===== src/rtl/mat_sched_pkg.sv =====
// Shared types and constants for the matrix add/sub scheduler.
package mat_sched_pkg;

  localparam int MAT_W = 32;   // 16 x 2-bit operand elements
  localparam int RES_W = 96;   // 16 x 6-bit result fields
  localparam int N_REQ = 2;

  localparam logic OP_ADD = 1'b0;
  localparam logic OP_SUB = 1'b1;

  typedef enum logic [2:0] {
    IDLE,
    CLR,
    LAUNCH,
    WAIT,
    RESP
  } state_t;

  // Operand bundle one requester presents; also the latched copy driving the datapath.
  typedef struct packed {
    logic [MAT_W-1:0] a;
    logic [MAT_W-1:0] b;
    logic             sign;
  } opnd_t;

endpackage


===== src/rtl/mat_addsub_sched_arb.sv =====
// Two-way round-robin arbiter. Purely combinational; the parent holds the pointer.
module rr_arb2
  import mat_sched_pkg::*;
(
  input  logic [N_REQ-1:0] req,
  input  logic             last,   // index of the most recently granted requester
  output logic [N_REQ-1:0] win     // one-hot winner, zero when nobody requests
);

  // Lone requester always wins; on contention the one not served last wins.
  always_comb begin
    win = '0;
    case (req)
      2'b01:   win = 2'b01;
      2'b10:   win = 2'b10;
      2'b11:   win = last ? 2'b01 : 2'b10;
      default: win = '0;
    endcase
  end

endmodule


===== src/rtl/mat_addsub_sched.sv =====
// Shares one matrix add/sub datapath between two requesters: arbitrate,
// latch operands, clear the datapath, launch it, wait (bounded) for finish,
// capture the result and return a per-requester done pulse.
module mat_addsub_sched
  import mat_sched_pkg::*;
#(
  parameter int TIMEOUT = 8,
  parameter int CNT_W   = 4    // 2**CNT_W must exceed TIMEOUT
) (
  input  logic                  clk,
  input  logic                  rst_n,
  input  logic [N_REQ-1:0]      req,
  input  logic [N_REQ-1:0]      op,
  input  logic [MAT_W-1:0]      a0,
  input  logic [MAT_W-1:0]      b0,
  input  logic [MAT_W-1:0]      a1,
  input  logic [MAT_W-1:0]      b1,
  output logic [N_REQ-1:0]      gnt,
  output logic [N_REQ-1:0]      done,
  output logic                  err,
  output logic [RES_W-1:0]      result,
  output logic                  busy,
  output logic                  dp_rst,
  output logic                  dp_add_en,
  output logic                  dp_sign,
  output logic [MAT_W-1:0]      dp_mat_A,
  output logic [MAT_W-1:0]      dp_mat_B,
  input  logic [RES_W-1:0]      dp_mat_out,
  input  logic                  dp_finish
);

  state_t             state, state_nxt;
  logic [N_REQ-1:0]   win;
  logic               last;        // last granted requester index
  logic               owner;       // requester currently being served
  logic [CNT_W-1:0]   cnt;
  logic               err_q;
  logic               cnt_max;
  opnd_t              req_opnd [N_REQ];
  opnd_t              opnd;

  assign req_opnd[0] = '{a: a0, b: b0, sign: op[0]};
  assign req_opnd[1] = '{a: a1, b: b1, sign: op[1]};

  rr_arb2 u_arb (
    .req  (req),
    .last (last),
    .win  (win)
  );

  assign cnt_max = (cnt == CNT_W'(TIMEOUT - 1));

  // Next-state: one clear cycle and one launch cycle, then a bounded wait.
  always_comb begin
    state_nxt = state;
    case (state)
      IDLE:    if (|req) state_nxt = CLR;
      CLR:     state_nxt = LAUNCH;
      LAUNCH:  state_nxt = WAIT;
      WAIT:    if (dp_finish || cnt_max) state_nxt = RESP;
      RESP:    state_nxt = IDLE;
      default: state_nxt = IDLE;
    endcase
  end

  // State register.
  always_ff @(posedge clk or negedge rst_n) begin
    if (!rst_n) state <= IDLE;
    else        state <= state_nxt;
  end

  // Grant-time capture: winner's operands, owner, and round-robin pointer.
  always_ff @(posedge clk or negedge rst_n) begin
    if (!rst_n) begin
      opnd  <= '0;
      owner <= 1'b0;
      last  <= 1'b1;           // pretend requester 1 went last so requester 0 is preferred
    end else if (state == IDLE && |win) begin
      opnd  <= req_opnd[win[1]];
      owner <= win[1];
      last  <= win[1];
    end
  end

  // Wait counter: cleared on launch, counts only while no finish is seen.
  always_ff @(posedge clk or negedge rst_n) begin
    if (!rst_n)                                       cnt <= '0;
    else if (state == LAUNCH)                         cnt <= '0;
    else if (state == WAIT && !dp_finish && !cnt_max) cnt <= cnt + 1'b1;
  end

  // Completion bookkeeping: finish captures the result, timeout only flags err.
  always_ff @(posedge clk or negedge rst_n) begin
    if (!rst_n) begin
      result <= '0;
      err_q  <= 1'b0;
    end else if (state == WAIT) begin
      if (dp_finish) begin
        result <= dp_mat_out;
        err_q  <= 1'b0;
      end else if (cnt_max) begin
        err_q  <= 1'b1;
      end
    end
  end

  // The datapath parks in its finish state, so it is cleared before every op
  // and also held in reset for as long as the system reset is low.
  assign dp_rst    = ~rst_n | (state == CLR);
  assign dp_add_en = (state == LAUNCH);
  assign dp_sign   = opnd.sign;
  assign dp_mat_A  = opnd.a;
  assign dp_mat_B  = opnd.b;

  assign busy = (state != IDLE);
  assign gnt  = (state == CLR)  ? (owner ? 2'b10 : 2'b01) : 2'b00;
  assign done = (state == RESP) ? (owner ? 2'b10 : 2'b01) : 2'b00;
  assign err  = (state == RESP) & err_q;

endmodule


===== config.mk =====
export PLATFORM = asap7
export DESIGN_NAME = mat_addsub_sched
export DESIGN_NICKNAME = d
export VERILOG_FILES = /design/src/rtl/mat_sched_pkg.sv /design/src/rtl/mat_addsub_sched_arb.sv /design/src/rtl/mat_addsub_sched.sv
export SDC_FILE = /design/constraint.sdc
export NUM_CORES = 1
export LEC_CHECK = 0
export ABC_AREA = 1
export BUFFER_PORTS_ARGS = -buffer_cell BUFx2_ASAP7_75t_R
export CORE_UTILIZATION = 50
export CORNER = TC
export DETAILED_ROUTE_END_ITERATION = 8
export HOLD_SLACK_MARGIN = 15.0
export PLACE_DENSITY_LB_ADDON = 0.05
export SLEW_MARGIN = 30
export SYNTH_ARGS = -nofsm -noshare
export SYNTH_HDL_FRONTEND = slang
export SYNTH_SLANG_ARGS = --single-unit

===== constraint.sdc =====
# times in ps, capacitances in fF
create_clock -name clk -period 336 [get_ports clk]
set_input_delay 67.2 -clock clk [delete_from_list [all_inputs] [get_ports clk]]
set_output_delay 67.2 -clock clk [all_outputs]
set_load 0.5 [all_outputs]

==> results by group, run 1 <==
Die
  • Die height: roughly 19 um
  • Chip width: approximately 19 um
  • Row count: approximately 60
  • Initial core utilization: 0.505
  • Io pins: 400
  • Core area: approximately 270 sq um
  • Die area: ~350 sq um

Detailed routing
  • M3 wire len: 1.62 mm
  • # DRC: 0
  • Final wirelength: approximately 3.4 mm
  • WL M4: around 520 um
  • DR WL/cell: between 1.5 and 2 um
  • Wl on M2: around 1.1 mm
  • Drt pass-1 iters: 4
  • Via Count: 11469
  • Via/cell ratio: roughly 5.8
  • Initial DRC count: 178
  • Routed Antenna Nets: 0

Setup path
  • Arr. time, crit path: 397 ps
  • Nature of the critical path endpoint: register
  • Worst path cell trace: NAND2x2, NOR2x2, NAND2x2, BUFx24, NOR2x1, AOI21x1
  • CP Class: reg2reg
  • Most used cell, CP: NAND2x2
  • Crit-path slowest cell: DFFASRHQNx1
  • CP startpoint kind: register
  • Critical path fanouts, max: ~100
  • Largest stage delay on the critical path: just over 80 ps
  • Data required, critical path: just under 400 ps

Yosys
  • Register area share after synthesis: 0.471
  • Cell variety after synth: 22
  • #FFs+latches synth: approximately 170
  • Syn_area_per_cell: 0.133 sq um
  • Async SR Flop Fraction: 1.00
  • Top cell type's share of synthesized area: 0.471
  • Synth warn: 1
  • Synth area leader: DFFASRHQNx1
  • Main synth FF type: DFFASRHQNx1
  • Most common cell in the netlist: INVx1
  • Area contributors post-synth: DFFASRHQNx1, OAI21x1, NOR2x1, NAND2x1, AOI21x1
  • Most instantiated cells after synthesis: INVx1, DFFASRHQNx1, NOR2x1, OAI21x1, NAND2x1
  • Netlist Area Pre-Place: 137 sq um
  • Synth Instances: ~1000

Status
  • Status: finished, violations left
  • Failing checks: negative setup slack

CTS
  • CTS Sinks: around 170
  • Longest Clk Path Bufs: 2
  • CTS tree: built
  • Htree depth: 4
  • CTS root buffer: BUFx4
  • CTS Buf Count: 17
  • Worst-path clk slew: 17 ps
  • Skew-Pair Late Insertion Delay: 85 ps

Timing
  • Min Hold Slack: 16.4 ps
  • Least-Margin Pin Slew: 175 ps
  • Final setup violation count: 2
  • Final period util: 1.00
  • Hold Vio Cnt, Final: 0
  • Setup TNS Final: -0.754 ps
  • Max-slew violations: 0
  • Slew HR: 0.454
  • Top achievable clock speed: 2970 MHz
  • Setup Skew: about 5.2 ps
  • Post-route minimum period: between 300 and 400 ps
  • Final worst slack: -0.573 ps

Placed design
  • DP Wirelength: 2.38 mm
  • Port buffer count: between 300 and 400
  • Routability cong.: roughly 0.56

Cells and area
  • # diodes: 0
  • Share of cells above drive strength 1: 0.391
  • Layout Nets: about 2100
  • Area grow syn2layout: 45.0%

Worst hold path
  • Min-delay worst type: in2async

Global route
  • First-pass GRT wire length: 5.19 mm
  • Vias in the first global route: around 11000
  • Gr usage total: 0.116
  • Maximum number of pins on one net before global-route repair: 103
  • Total global routing overflow: 0

Pwr
  • Peak supply drop: about 9.5 mV
  • Leak: between 100 and 150 nW
  • Power Dens Cells: between 15000 and 20000 nW/um^2
  • Tot Pwr: approximately 3.2 mW

Flow run
  • Max cap viols: 0
## cells in the final DEF, fill, tap and decap left out, drive strengths merged
master     count
AND2           4
AND3           3
AND4           3
AO21           1
AOI21         99
BUF          701
DFFASRHQN    171
INV          249
NAND2        138
NAND3          2
NOR2         172
OAI21        138
OAI22          1
OR3            1
TIEHI        171
XOR2           2
## metrics by stage
step	setup WS, ps	instance area, sq um	util	std cells
6_report	-0.573	199	0.733	1978
5_1_grt	-8.24	199	0.733	1978
4_1_cts	0.197	193	0.710	1896
3_5_place_dp	35.8	175	0.641	1680
3_3_place_gp	41.1	175	0.641	1680
2_1_floorplan	61.5	145	-	1202
## per-layer routing
metal | GRT usage | vias to the layer above | part of all wire
M1 | - | 4513 | -
M2 | 0.244 | 5893 | 0.31
M3 | 0.228 | 848 | 0.48
M4 | 0.0599 | 215 | 0.15
M5 | 0.0445 | 0 | 0.059
M6 | 0 | 0 | 0
M7 | 0 | - | 0
## worst paths after layout
path | start | end | slack [ps] | cells past startpoint
hold / removal | rst_n | dp_mat_A[16] | 16 | 3
min in group clk | b0[21] | dp_mat_B[21] | 17 | 5
max in group asynchronous | rst_n | last | 215 | 3
setup / recovery | state[2] | result[68] | -0.6 | 6
hold reg to reg | result[16] | result[16] | 57 | 1
setup reg to reg | state[2] | result[68] | -0.6 | 6
## kinds of logic after synthesis
family | synth area share
compound gates | 0.203
xor+xnor | 0.00233
buf+inv | 0.115
flops | 0.471
other cells | 0.000318
simple gates | 0.209
## critical path, delay by kind of cell, from the launching register on
kind | cells | cell delay, ps
and+or+nand+nor | 4 | 118
DFF | 1 | 82
buffers and inverters | 1 | 37
AOI/OAI and AO/OA | 1 | 19
## power by group
group          switching, mW  internal, mW
clock network          0.241         0.279
registers              0.168          1.03
logic                  0.839         0.662
## area by class of cell
class,instances,area [sq um]
clock inverters,10,0.977
repair buffers,679,50.9
inverters,239,10.5
clock buffers,22,4.30
fillers,1365,72.7
multi-input cells,564,56.9
tie cells,171,7.48
flip-flops and latches,171,64.8
well taps,122,3.56
## flip-flops by register name, summed over array words and instances (netlist names)
| signal | flops |
|---|---|
| err_q | 1 |
| result | 96 |
| dp_sign | 1 |
| cnt | 4 |
| dp_mat_A | 32 |
| state | 3 |
| last | 1 |
| owner | 1 |
| dp_mat_B | 32 |
## repair_timing
| action | 4_1_cts | 5_1_grt |
|---|---|---|
| cloned | 0 | 0 |
| pin swaps | 1 | 0 |
| hold endpoints to repair | 194 | 74 |
| gates resized for setup | 1 | 2 |
| setup buffers | 3 | 1 |
| endpoints found under the setup margin | 5 | 2 |
| hold buffers | 181 | 81 |
No activity file was read; power rests on OpenSTA's default activity.
==> inputs of run 2 (changes only) <==
- RECOVER_POWER: not set -> 50
==> results by group, run 2 (synthesis gave the netlist of run 1 again) <==
Status
  • Status: finished, violations left
  • Failing checks: max-slew violations

Cells and area
  • Fin cells: roughly 2000
  • Multi-input gate area: approximately 57 sq um
  • Layout Nets: around 2100
  • Layout fillers: 1367
  • Design area: between 150 and 200 sq um
  • Biggest register: result
  • Area grow syn2layout: 44.9%
  • Most common cell after layout, fill and taps aside: BUFx2
  • # diodes: 0
  • Largest register FFs: between 90 and 100
  • Share of cells above drive strength 1: 0.391
  • Sequential Area: ~65 sq um
  • Most frequent cells in the layout: BUFx2, INVx1, NOR2x1, DFFASRHQNx1, TIEHIx1

Detailed routing
  • Via/cell ratio: around 5.8
  • Initial DRC count: 188
  • Final wirelength: ~3.4 mm
  • Drt pass-1 iters: 4
  • DR WL/cell: between 1.5 and 2 um
  • Via Count: approximately 12000
  • Routed Antenna Nets: 0
  • # DRC: 0

CTS
  • Worst-path clk slew: 22 ps
  • Skew-Pair Late Insertion Delay: around 85 ps
  • Htree depth: 4
  • CTS tree: built
  • CTS Buf Count: 17
  • CTS root buffer: BUFx4
  • Longest Clk Path Bufs: 2
  • CTS Sinks: 171

Setup path
  • Data required, critical path: 396 ps
  • CP startpoint kind: register
  • Largest stage delay on the critical path: around 80 ps
  • Arr. time, crit path: around 390 ps
  • Worst reg2reg path depth: 6
  • FF-to-FF Start: state[2]
  • Crit-path slowest cell: DFFASRHQNx1
  • Setup slack, reg-to-reg: ~7.4 ps
  • Nature of the critical path endpoint: register
  • Critical path fanouts, max: 102
  • CP Class: reg2reg
  • Worst Setup SP: state[2]
  • End point of the critical path: result[81]
  • Reg2reg end: result[81]
  • Worst path cell trace: NAND2x2, NOR2x2, NAND2x2, BUFx24, NOR2x1, AOI21x1
  • Most used cell, CP: NAND2x2

Die
  • Chip width: 18.6 um
  • Die height: 18.6 um
  • Row count: between 60 and 70
  • Initial core utilization: 0.505
  • Die area: 345 sq um
  • Core area: ~270 sq um
  • Io pins: 400

Global route
  • Vias in the first global route: around 11000
  • First-pass GRT wire length: a little over 5 mm
  • Total global routing overflow: 0
  • Maximum number of pins on one net before global-route repair: approximately 100
  • Gr usage total: 0.116

Pwr
  • Peak supply drop: between 9 and 10 mV
  • Power Dens Cells: 16200 nW/um^2
  • Leak: 138 nW
  • Tot Pwr: between 3 and 4 mW

Timing
  • Final period util: 0.978
  • Final worst slack: 7.38 ps
  • Least-Margin Pin Slew: 350 ps
  • Slew HR: -0.0928
  • Post-route minimum period: between 300 and 400 ps
  • Setup Skew: 5.23 ps
  • Hold Vio Cnt, Final: 0
  • Max-slew violations: 105
  • Min Hold Slack: roughly 17 ps
  • Final setup violation count: 0
  • Top achievable clock speed: slightly above 3000 MHz

Placed design
  • Placed insts: between 1500 and 2000
  • Post-DP Area: 175 sq um
  • Port buffer count: around 400
  • Routability cong.: roughly 0.56
  • DP Wirelength: about 2.4 mm
  • Place WS: 35.8 ps

Flow run
  • Max cap viols: 0

Worst hold path
  • Min-delay worst type: in2reg
==> run 2: through the flow <==
step | utilization | TNS [ps]
2_1_floorplan | - | 0
3_3_place_gp | 0.641 | 0
5_1_grt | 0.732 | -65.7
4_1_cts | 0.710 | 0
6_report | 0.732 | 0
3_5_place_dp | 0.641 | 0
==> run 2: power by group <==
| part | switching (mW) | internal [mW] | leakage, nW |
|---|---|---|---|
| logic | 0.839 | 0.661 | 98.8 |
| registers | 0.168 | 1.03 | 31.2 |
| clock network | 0.241 | 0.279 | 7.56 |
| total | 1.25 | 1.97 | 138 |
==> run 2: layout make-up <==
cell class	count	share of cell area
clock buffer	22	0.0216
multi-input combinational	564	0.286
timing repair buffer	679	0.254
tie	171	0.0375
sequential	171	0.325
tap	122	0.0179
inverter	239	0.0526
clock inverter	10	0.00490
==> run 2: routing by layer <==
| metal | wire length (um) | vias up | track usage |
|---|---|---|---|
| M4 | 527 | 217 | 0.0599 |
| M7 | 0 | - | 0 |
| M6 | 0 | 0 | 0 |
| M2 | 1050 | 5915 | 0.244 |
| M5 | 199 | 0 | 0.0445 |
| M1 | - | 4513 | - |
| M3 | 1620 | 864 | 0.228 |
==> run 2: worst min path at each step <==
stage | startpoint | to | slack (ps) | cells after the start
after CTS | dp_mat_out[30] | result[30] | 15 | 4
after detailed placement | result[53] | result[53] | 58 | 1
after global placement | result[38] | result[38] | 57 | 1
after global routing | a1[31] | dp_mat_A[31] | 15 | 4
after floorplan | rst_n | last | 41 | 0
final | b0[21] | dp_mat_B[21] | 17 | 5
==> run 2: what timing repair did <==
| action | in CTS | in global routing |
|---|---|---|
| setup buffers | 3 | 1 |
| resized for setup | 1 | 2 |
| pin swaps | 1 | 0 |
| endpoints found under the setup margin | 5 | 2 |
| endpoints found under the hold margin | 194 | 74 |
| hold buffers | 181 | 81 |
| gates cloned | 0 | 0 |
==> run 2: critical path, delay by kind of cell, from the launching register on <==
kind            cells  cell delay [ps]
compound gates      1               19
flops               1               82
buf+inv             1               37
simple gates        4              118
==> inputs of run 3 (changes only) <==
- SETUP_SLACK_MARGIN: not set -> 40.0
- SYNTH_HIERARCHICAL: not set -> 1
- SYNTH_MINIMUM_KEEP_SIZE: not set -> 0
==> results by group, run 3 <==
Detailed routing
  • Via/cell ratio: 5.71
  • Final wirelength: between 3 and 4 mm
  • Routed Antenna Nets: 0
  • WL M4: 464 um
  • DR WL/cell: around 1.6 um
  • # DRC: 0
  • Wl on M2: approximately 940 um
  • Via Count: around 11000
  • Drt pass-1 iters: 3
  • Initial DRC count: 261
  • M3 wire len: 1.48 mm

CTS
  • CTS tree: built
  • CTS root buffer: BUFx4
  • Longest Clk Path Bufs: 2
  • Htree depth: 4
  • Skew-Pair Late Insertion Delay: approximately 85 ps
  • CTS Sinks: ~170
  • Worst-path clk slew: about 17 ps
  • CTS Buf Count: 17

Timing
  • Top achievable clock speed: a little over 3000 MHz
  • RSZ-0062 raised after global routing: yes
  • Max-slew violations: around 110
  • Setup TNS Final: 0 ps
  • Final worst slack: between 10 and 15 ps
  • Post-route minimum period: approximately 320 ps
  • Setup Skew: around 6.2 ps
  • Final period util: 0.961
  • Least-Margin Pin Slew: 471 ps
  • Final setup violation count: 0
  • Hold Vio Cnt, Final: 0
  • Slew HR: -0.473

Yosys
  • Top cell type's share of synthesized area: 0.502
  • Most instantiated cells after synthesis: INVx1, DFFASRHQNx1, NOR2x1, AOI21x1, NAND2x1
  • Area contributors post-synth: DFFASRHQNx1, NOR2x1, AOI21x1, INVx1, OAI21x1
  • Most common cell in the netlist: INVx1
  • Syn_area_per_cell: around 0.13 sq um
  • Cell variety after synth: 23
  • #FFs+latches synth: ~170
  • Netlist Area Pre-Place: around 130 sq um
  • Main synth FF type: DFFASRHQNx1
  • Synth Instances: 958
  • Synth warn: 33
  • Async SR Flop Fraction: 1.00
  • Register area share after synthesis: 0.502
  • Synth area leader: DFFASRHQNx1

Placed design
  • Place WS: 45.8 ps
  • DP Wirelength: between 2 and 2.5 mm
  • Port buffer count: between 300 and 400
  • Routability cong.: about 0.56
  • Placed insts: ~1600

Cells and area
  • Most frequent cells in the layout: BUFx2, INVx1, DFFASRHQNx1, TIEHIx1, NOR2x1
  • Largest register FFs: 96
  • Share of cells above drive strength 1: 0.401
  • Layout Nets: between 1500 and 2000
  • Biggest register: result
  • Area grow syn2layout: 47.7%
  • Most common cell after layout, fill and taps aside: BUFx2
  • Util after Layout: 0.747
  • Sequential Area: approximately 65 sq um
  • Fin cells: between 1500 and 2000
  • Layout fillers: around 1300
  • # diodes: 0
  • Multi-input gate area: about 50 sq um

Flow run
  • Max cap viols: 1

Pwr
  • Peak supply drop: between 6 and 7 mV
  • Leak: roughly 130 nW
  • Power Dens Cells: between 15000 and 20000 nW/um^2

Die
  • Die area: 327 sq um
  • Row count: between 50 and 60
  • Chip width: roughly 18 um
  • Core area: 255 sq um
  • Die height: between 15 and 20 um
  • Initial core utilization: 0.506
  • Io pins: 400

Status
  • Failing checks: max-capacitance violations, max-slew violations
  • Status: finished, violations left

Global route
  • Maximum number of pins on one net before global-route repair: 109
  • Gr usage total: 0.110
  • Vias in the first global route: about 10000
  • Total global routing overflow: 0
  • First-pass GRT wire length: 4.69 mm

Setup path
  • Worst reg2reg path depth: 6
  • Nature of the critical path endpoint: register
  • Data required, critical path: approximately 400 ps
  • Reg2reg end: result[18]
  • Worst Setup SP: state[2]
  • FF-to-FF Start: state[2]
  • CP Class: reg2reg
  • End point of the critical path: result[18]
  • Arr. time, crit path: around 380 ps
  • CP startpoint kind: register
  • Critical path fanouts, max: between 40 and 50
  • Setup slack, reg-to-reg: ~13 ps

Worst hold path
  • Min-delay worst type: in2reg
## run 3: cell types whose count changed after synthesis, sizes merged, moves of 2 or more
| cell | delta |
|---|---|
| OAI21 | -69 |
| NAND2 | -67 |
| AO21 | +67 |
| NOR2 | -2 |
| BUF | -6 |
## run 3: logic make-up (layout without fill, tap and decap cells)
family          Yosys count  in the layout  share of synthesized area
buf+inv                 291            932                      0.120
simple gates            255            255                      0.176
compound gates          238            238                      0.200
flops                   171            171                      0.502
xor+xnor                  2              2                    0.00248
other cells               1            171                   0.000339
## run 3: layout make-up
class	instances	share of cell area
Timing Repair Buffer	661	0.264
Tie cell	171	0.0392
Multi-Input combinational cell	495	0.256
Clock buffer	20	0.0200
Tap cell	118	0.0180
Clock inverter	11	0.00772
Inverter	240	0.0553
Sequential cell	171	0.340
## run 3: per-layer routing
layer | vias to the layer above | share of wire | track usage
M7 | - | 0 | 0
M6 | 0 | 0 | 0
M5 | 0 | 0.065 | 0.0451
M4 | 241 | 0.15 | 0.0583
M3 | 767 | 0.48 | 0.214
M2 | 5497 | 0.31 | 0.227
M1 | 4270 | - | -
## run 3: how the worst min path moves through the flow
| stage | end | depth (start not counted) | slack (ps) | start |
|---|---|---|---|---|
| floorplan | last | 0 | 41 | rst_n |
| global placement | result[92] | 1 | 57 | result[92] |
| detailed placement | result[92] | 1 | 58 | result[92] |
| CTS | dp_mat_B[24] | 4 | 15 | b0[24] |
| global route | result[60] | 4 | 14 | dp_mat_out[60] |
| finish | dp_mat_B[24] | 4 | 17 | b1[24] |
## run 3: repair_timing
| action | 4_1_cts | 5_1_grt |
|---|---|---|
| setup buffers | 7 | 2 |
| gates cloned | 0 | 3 |
| hold buffers | 186 | 54 |
| gates resized for setup | 7 | 10 |
| pin swaps | 3 | 6 |
| endpoints found under the hold margin | 136 | 46 |
| setup endpoints to repair | 8 | 71 |
## run 3: power breakdown
part / internal [mW] / switching [mW]
registers: 1.02 / 0.161
clock network: 0.251 / 0.238
logic: 0.676 / 0.755
## run 3: stage by stage
stage	hold WS (ps)	instance area [sq um]	power, mW
floorplan	40.5	137	2.07
global placement	57.3	166	2.49
detailed placement	57.8	166	2.51
CTS	15.0	186	3.07
global route	14.0	191	3.23
finish	16.8	191	3.10
## run 3: critical path, stage by stage (launching register included)
cell,delay [ps]
DFFASRHQNx1,61
BUFx2,29
AND3x1,22
NAND2x1,27
BUFx3,79
NOR2x1,38
AOI21x1,21
